--- src/rtl/cache_axi_arbiter_pkg.sv ---
// Shared encodings for the cache-to-AXI arbiter: AXI constants, default IDs,
// read grant FSM states and the round-robin grant marker.
package cache_axi_arbiter_pkg;

    localparam logic [2:0] AXI_SIZE_4B     = 3'b010;
    localparam logic [1:0] AXI_BURST_INCR  = 2'b01;
    localparam logic [3:0] INST_ID_DEFAULT = 4'd0;
    localparam logic [3:0] DATA_ID_DEFAULT = 4'd1;

    typedef enum logic [1:0] {
        R_IDLE = 2'b00,
        R_INST = 2'b01,
        R_DATA = 2'b10
    } rd_state_t;

    typedef enum logic {
        GRANT_INST = 1'b0,
        GRANT_DATA = 1'b1
    } grant_t;

endpackage

--- src/rtl/cache_axi_arbiter.sv ---
// Merges i-cache reads and d-cache reads/writes onto one AXI4 master port.
// Reads are serialised one burst at a time; writes pass straight through.
module cache_axi_arbiter
    import cache_axi_arbiter_pkg::*;
#(
    parameter int         ADDR_WIDTH = 32,
    parameter int         DATA_WIDTH = 32,
    parameter logic [3:0] INST_ID    = INST_ID_DEFAULT,
    parameter logic [3:0] DATA_ID    = DATA_ID_DEFAULT
) (
    input  logic                    clk,
    input  logic                    rst,

    input  logic [ADDR_WIDTH-1:0]   inst_araddr,
    input  logic [7:0]              inst_arlen,
    input  logic                    inst_arvalid,
    output logic                    inst_arready,
    output logic [DATA_WIDTH-1:0]   inst_rdata,
    output logic                    inst_rlast,
    output logic                    inst_rvalid,
    input  logic                    inst_rready,

    input  logic [ADDR_WIDTH-1:0]   data_araddr,
    input  logic [7:0]              data_arlen,
    input  logic                    data_arvalid,
    output logic                    data_arready,
    output logic [DATA_WIDTH-1:0]   data_rdata,
    output logic                    data_rlast,
    output logic                    data_rvalid,
    input  logic                    data_rready,

    input  logic [ADDR_WIDTH-1:0]   data_awaddr,
    input  logic [7:0]              data_awlen,
    input  logic                    data_awvalid,
    output logic                    data_awready,
    input  logic [DATA_WIDTH-1:0]   data_wdata,
    input  logic [DATA_WIDTH/8-1:0] data_wstrb,
    input  logic                    data_wlast,
    input  logic                    data_wvalid,
    output logic                    data_wready,
    output logic                    data_bvalid,
    input  logic                    data_bready,

    output logic [3:0]              m_arid,
    output logic [ADDR_WIDTH-1:0]   m_araddr,
    output logic [7:0]              m_arlen,
    output logic [2:0]              m_arsize,
    output logic [1:0]              m_arburst,
    output logic                    m_arvalid,
    input  logic                    m_arready,
    input  logic [3:0]              m_rid,
    input  logic [DATA_WIDTH-1:0]   m_rdata,
    input  logic [1:0]              m_rresp,
    input  logic                    m_rlast,
    input  logic                    m_rvalid,
    output logic                    m_rready,

    output logic [3:0]              m_awid,
    output logic [ADDR_WIDTH-1:0]   m_awaddr,
    output logic [7:0]              m_awlen,
    output logic [2:0]              m_awsize,
    output logic [1:0]              m_awburst,
    output logic                    m_awvalid,
    input  logic                    m_awready,
    output logic [3:0]              m_wid,
    output logic [DATA_WIDTH-1:0]   m_wdata,
    output logic [DATA_WIDTH/8-1:0] m_wstrb,
    output logic                    m_wlast,
    output logic                    m_wvalid,
    input  logic                    m_wready,
    input  logic [3:0]              m_bid,
    input  logic [1:0]              m_bresp,
    input  logic                    m_bvalid,
    output logic                    m_bready
);

    rd_state_t state;
    grant_t    last_grant;
    logic      ar_done;
    logic      wr_busy;

    logic data_ok;
    logic ar_fire;
    logic r_last_fire;
    logic aw_fire;
    logic b_fire;
    logic unused_resp;

    assign unused_resp = ^{m_rresp, m_bresp, m_bid};

    // A pending or in-flight d-cache write blocks d-cache reads so a refill never overtakes its writeback.
    assign data_ok     = data_arvalid & ~wr_busy & ~data_awvalid;
    assign ar_fire     = m_arvalid & m_arready;
    assign r_last_fire = m_rvalid & m_rready & m_rlast;
    assign aw_fire     = m_awvalid & m_awready;
    assign b_fire      = m_bvalid & m_bready;

    always_ff @(posedge clk) begin
        if (rst) begin
            state      <= R_IDLE;
            last_grant <= GRANT_INST;
            ar_done    <= 1'b0;
            wr_busy    <= 1'b0;
        end else begin
            if (aw_fire)
                wr_busy <= 1'b1;
            else if (b_fire)
                wr_busy <= 1'b0;

            case (state)
                R_IDLE: begin
                    if (data_ok && (!inst_arvalid || last_grant == GRANT_INST)) begin
                        state      <= R_DATA;
                        last_grant <= GRANT_DATA;
                    end else if (inst_arvalid) begin
                        state      <= R_INST;
                        last_grant <= GRANT_INST;
                    end
                end
                R_INST, R_DATA: begin
                    if (ar_fire)
                        ar_done <= 1'b1;
                    if (r_last_fire) begin
                        state   <= R_IDLE;
                        ar_done <= 1'b0;
                    end
                end
                default: begin
                    state   <= R_IDLE;
                    ar_done <= 1'b0;
                end
            endcase
        end
    end

    // Address and data channels follow the granted client; the other client sees nothing.
    always_comb begin
        m_arid       = '0;
        m_araddr     = '0;
        m_arlen      = '0;
        m_arvalid    = 1'b0;
        inst_arready = 1'b0;
        data_arready = 1'b0;
        inst_rvalid  = 1'b0;
        inst_rdata   = '0;
        inst_rlast   = 1'b0;
        data_rvalid  = 1'b0;
        data_rdata   = '0;
        data_rlast   = 1'b0;
        m_rready     = 1'b0;
        case (state)
            R_INST: begin
                m_arid       = INST_ID;
                m_araddr     = inst_araddr;
                m_arlen      = inst_arlen;
                m_arvalid    = inst_arvalid & ~ar_done;
                inst_arready = m_arready & ~ar_done;
                if (ar_done) begin
                    inst_rvalid = m_rvalid;
                    inst_rdata  = m_rdata;
                    inst_rlast  = m_rlast;
                    m_rready    = inst_rready;
                end
            end
            R_DATA: begin
                m_arid       = DATA_ID;
                m_araddr     = data_araddr;
                m_arlen      = data_arlen;
                m_arvalid    = data_arvalid & ~ar_done;
                data_arready = m_arready & ~ar_done;
                if (ar_done) begin
                    data_rvalid = m_rvalid;
                    data_rdata  = m_rdata;
                    data_rlast  = m_rlast;
                    m_rready    = data_rready;
                end
            end
            default: ;
        endcase
    end

    assign m_arsize     = AXI_SIZE_4B;
    assign m_arburst    = AXI_BURST_INCR;

    assign m_awid       = DATA_ID;
    assign m_awaddr     = data_awaddr;
    assign m_awlen      = data_awlen;
    assign m_awsize     = AXI_SIZE_4B;
    assign m_awburst    = AXI_BURST_INCR;
    assign m_awvalid    = data_awvalid;
    assign data_awready = m_awready;
    assign m_wid        = DATA_ID;
    assign m_wdata      = data_wdata;
    assign m_wstrb      = data_wstrb;
    assign m_wlast      = data_wlast;
    assign m_wvalid     = data_wvalid;
    assign data_wready  = m_wready;
    assign data_bvalid  = m_bvalid;
    assign m_bready     = data_bready;

    rid_matches_grant: assert property (@(posedge clk) disable iff (rst)
        (m_rvalid && state != R_IDLE) |-> (m_rid == ((state == R_INST) ? INST_ID : DATA_ID)));

endmodule
--- config.mk ---
export PLATFORM = ihp-sg13g2
export DESIGN_NAME = cache_axi_arbiter
export DESIGN_NICKNAME = d
export VERILOG_FILES = /design/src/rtl/cache_axi_arbiter_pkg.sv /design/src/rtl/cache_axi_arbiter.sv
export SDC_FILE = /design/constraint.sdc
export NUM_CORES = 1
export LEC_CHECK = 0
export BUFFER_PORTS_ARGS = -buffer_cell sg13g2_buf_2
export CORE_MARGIN = 20
export CORE_UTILIZATION = 25
export CTS_CLUSTER_DIAMETER = 30
export DETAILED_ROUTE_END_ITERATION = 7
export GPL_TIMING_DRIVEN = 0
export PLACE_DENSITY = 0.78
export SKIP_CTS_REPAIR_TIMING = 1
export SYNTH_ARGS = -nofsm -noshare
export SYNTH_HDL_FRONTEND = slang
export SYNTH_SLANG_ARGS = --single-unit
--- constraint.sdc ---
create_clock -name clk -period 0.9 [get_ports clk]
set_input_delay 0.18 -clock clk [delete_from_list [all_inputs] [get_ports clk]]
set_output_delay 0.18 -clock clk [all_outputs]
set_load 0.02 [all_outputs]
# Word level (Yosys, flattened, before mapping)
# Cells that the tools add are included.
dict set report totals {
  regBits 5
  latchBits 0
  ram_bits 0
  rom_bits 0
  input_bits 216
  output_inout_bits 217
  wordCells 63
  mem_count 0
}
dict set report op_classes {
  n_addsub 0
  mul 0
  div_mod_pow 0
  magnitude_cmp 0
  eq_ne 5
  n_shift 0
  mux 29
  bitwise 15
  n_reduce_logical 10
}
# operator count
set ops {}
lappend ops {{$mux W32} 3}
lappend ops {{$pmux W32 S2} 1}
lappend ops {{$mux W1} 17}
lappend ops {{$pmux W8 S2} 1}
lappend ops {{$and A1 B1 Y1} 10}
lappend ops {{$mux W2} 3}
lappend ops {{$ne A3 B3 Y1 const B} 2}
lappend ops {{$pmux W1 S2} 3}
lappend ops {{$reduce_and A2 Y1} 3}
lappend ops {{$not A1 Y1} 5}
lappend ops {{$pmux W2 S2} 1}
lappend ops {{$reduce_bool A2 Y1} 2}
lappend ops {{$eq A2 B1 Y1 const B} 1}
lappend ops {{$eq A2 B2 Y1 const B} 1}
lappend ops {{$logic_not A2 Y1} 1}
lappend ops {{$ne A2 B2 Y1 const B} 1}
lappend ops {{$reduce_or A2 Y1} 1}
lappend ops {{$logic_and A1 B1 Y1} 1}
lappend ops {{$logic_not A1 Y1} 1}
lappend ops {{$logic_or A1 B1 Y1} 1}

# Logic depth before layout (Yosys ltp)
dict set report logic_depth {
  ltp_word 7
  mapped_depth 7
  mapped_depth_nobuf 5
}

# Least setup slack after synthesis
# No wires, ideal clock.
dict set report synth_path {
  path_type {reg-to-output}
  startpoint {register state[0]}
  endpoint {output m_araddr[22]}
  arrival_ps 723
  required_time_ps 720
  slack_ps -3
  stages_incl_launch_ff 8
  path_buffers 2
  path_cell_list {dfrbpq_1 > inv_4 > nand2_1 > buf_4 > inv_4 > buf_4 > a22oi_1 > inv_1}
}
dict set report synth_via {
  elab_chain_len 2
  elab_cells_between_ends 3
  classes_between {eq/ne: 2; mux: 1}
}
# element line_no
set synth_rtl {}
lappend synth_rtl {{start: declaration} cache_axi_arbiter.sv:77} ;# rd_state_t state;
lappend synth_rtl {{start signal: assignment} cache_axi_arbiter.sv:100} ;# state <= R_IDLE;
lappend synth_rtl {{start signal: assignment} cache_axi_arbiter.sv:113} ;# state <= R_DATA;
lappend synth_rtl {{start signal: assignment} cache_axi_arbiter.sv:116} ;# state <= R_INST;
lappend synth_rtl {{$eq A2 B2 Y1 / $eq A2 B1 Y1 (equally long branches)} cache_axi_arbiter.sv:151} ;# case (state)
lappend synth_rtl {{$pmux W32 S2 *} cache_axi_arbiter.sv:151}
lappend synth_rtl {{end: declaration} cache_axi_arbiter.sv:45} ;# output logic [ADDR_WIDTH-1:0] m_araddr,
# Every way passes the cells marked *; elsewhere a longest branch is shown, timed or not.

# Worst setup path after layout
dict set report layout_path {
  startpoint {register state[0]}
  endpoint {output m_araddr[17]}
}
# Same word-level chain as after synthesis.

==> results.cfg <==
[placed_design]
dp_hpwl_um = 19270
port_buffers = 320
dp.cells = 714
post_dp_cell_area_sq_um = 6156
pre_cts_ws_ps = -483.2
place_congestion = 0.6868

[power_and_ir_drop]
p_leak_nw = 300.8
ir_drop_mv = 5.563
post-layout-total-power_mw = 2.233
power.density_nw_per_um2 = 277.8

[worst_setup_path]
worstSetupPathType = flip-flop to primary output
worstPathRequired_ps = 720
arrival_ps = 1030
critPathMaxFanout = 8
critical_path.endpoint_type = primary output
rr_worst_depth = 6
cp-start-kind = flip-flop

[floorplan]
core_sq_um = 11020
rows = 27
die_h_um = 148.2
start_util = 0.2653
well_tap_count = 0
io_pins = 433
die_width_um = 148.2
die_area_sq_um = 21950

[grt]
grt_max_degree = 9
grt-ovfl-total = 0
grt_pass1_vias = 3166
antenna_found_initial = 0
grt_pass1_wl_um = 27060
grt_use_total = 0.1157

[synthesis]
yosysUniqueCellTypes = 21
synthCells = 351
synthesis.area_sq_um = 2925
synthTopCellsByArea = buf_1, nor2_1, a22oi_1
synth_top_area_frac = 0.2806
synth_warnings = 1
ys_seq_area_frac = 0.08379
yosys.area.top_type = buf_1
synth_seq_cells = 5
avgSynthCellArea_sq_um = 8.333
synth_ff_type = dfrbpq_1

[cts]
cts.sinks = 5
h-tree-depth = 1
cts_made_buffers = 3
clkLatencyLatePin_ps = 160
clock_path_buffers = 2
cts_tree = done
cts_root_buf = buf_4
path_clk_slew_ps = 30

[sta]
fin_skew_ps = 0.4344
finalHoldViolCount = 0
drv_fanout = 0
slew_headroom = 0.8915
finalCritPeriodShare = 1.349
max_freq_mhz = 823.4
rsz0062_at_grt = true
setup_viol = 114
setup_ws_ps = -314.5
worst_slew_pin_slew_ps = 272.1
period_minus_slack_ps = 1214
drv_slew = 0

[final_layout]
num_antenna_cells = 0
fin_util = 0.7292
nets = 961
fin_area_sq_um = 8038
syn2layout_area_growth_pct = 174.8
fin_cells = 744
drive_gt1_frac = 0.5672

[hold_path]
hp-class = input pin to flip-flop
hold_depth = 2

[drt]
vias = 3713
wl_per_cell_um = 32.81
drt_iter0_drc = 283
first_pass_iters = 5
vias_per_cell = 4.991
ant_nets = 0
drc = 0
routed_wirelength_um = 24410

[job]
maxCapViolCount = 0

[run_status]
status = finished with violations
failed_checks = setup timing
## worst max-delay path, stage by stage, from the launching register on
cell      delay (ps)
dfrbpq_2         220
inv_4             40
nand2_2           60
buf_16            90
inv_16            30
buf_16            70
buf_16            70
a22oi_1          100
inv_1             80
buf_2            110
## layout by cell type, fill, tap and decap left out
cell type	Yosys	layout
inv_2	0	11
inv_1	44	34
inv_16	0	1
dfrbpq_1	5	2
buf_8	0	68
dfrbpq_2	0	3
buf_16	0	12
nand3_1	1	1
nand2_1	40	28
buf_4	5	6
nand4_1	1	1
inv_4	2	1
nor2_2	1	26
o21ai_1	2	2
a21oi_1	2	1
tiehi	1	11
a21oi_2	0	1
nand2b_1	2	2
and2_1	1	1
a22oi_1	43	43
buf_1	113	125
buf_2	5	280
nor2_1	78	53
a221oi_1	1	1
tielo	1	15
nor4_1	2	2
nand2_2	1	13
## stage by stage
step                      hold WS (ps)  setup TNS (ps)
after floorplan                  235.9               0
after detailed placement         313.3          -39250
after global routing             159.8          -33100
after CTS                        162.6          -59680
final                            163.5          -26240
after global placement           302.1          -11820
## kinds of logic (layout without fill, tap and decap cells)
kind of cell           after synthesis  count (layout)  synth area share
buffers and inverters              169             538            0.4103
other                                2              26          0.004966
AND/OR/NAND/NOR                    127             127            0.3240
flip-flops                           5               5           0.08379
AO/OA/AOI/OAI                       48              48            0.1770
## Yosys cell counts (2+ instances only)
cell	count
nor4_1	2
nor2_1	78
buf_2	5
nand2b_1	2
o21ai_1	2
dfrbpq_1	5
nand2_1	40
a22oi_1	43
buf_4	5
inv_4	2
inv_1	44
a21oi_1	2
buf_1	113
## path summary, 6_finish.rpt
kind,from,to,slack (ps)
worst min register to register,last_grant,last_grant,320
worst min-delay path,rst,last_grant,160
worst max-delay path,state[0],m_araddr[17],-310
worst max register to register,state[0],ar_done,-30
## layer usage
layer / vias up / GRT usage / wire length [um]
Metal5: - / 0 / 0
Metal4: 0 / 0 / 1167
Metal3: 197 / 0.1907 / 11020
Metal2: 1762 / 0.2827 / 12230
Metal1: 1754 / - / -
## report_power, final
group | internal [mW] | switching, mW
Clock | 0.125 | 0.0664
Sequential | 0.321 | 0.00967
Combinational | 0.904 | 0.807
## sequential cells by signal, indices dropped and copies added (netlist names)
| signal | cells |
|---|---|
| wr_busy | 1 |
| ar_done | 1 |
| state | 2 |
| last_grant | 1 |
## cell type report
class | instances | area [sq um]
clock inverter | 1 | 5.443
fill | 479 | 2985
inverter | 46 | 304.8
clock buffer | 3 | 43.55
multi-input combinational | 175 | 1606
sequential | 5 | 250.4
timing repair buffer | 367 | 4498
tie | 26 | 188.7
buffer | 121 | 1141
Note: power is estimated with default switching activity, not from simulation.
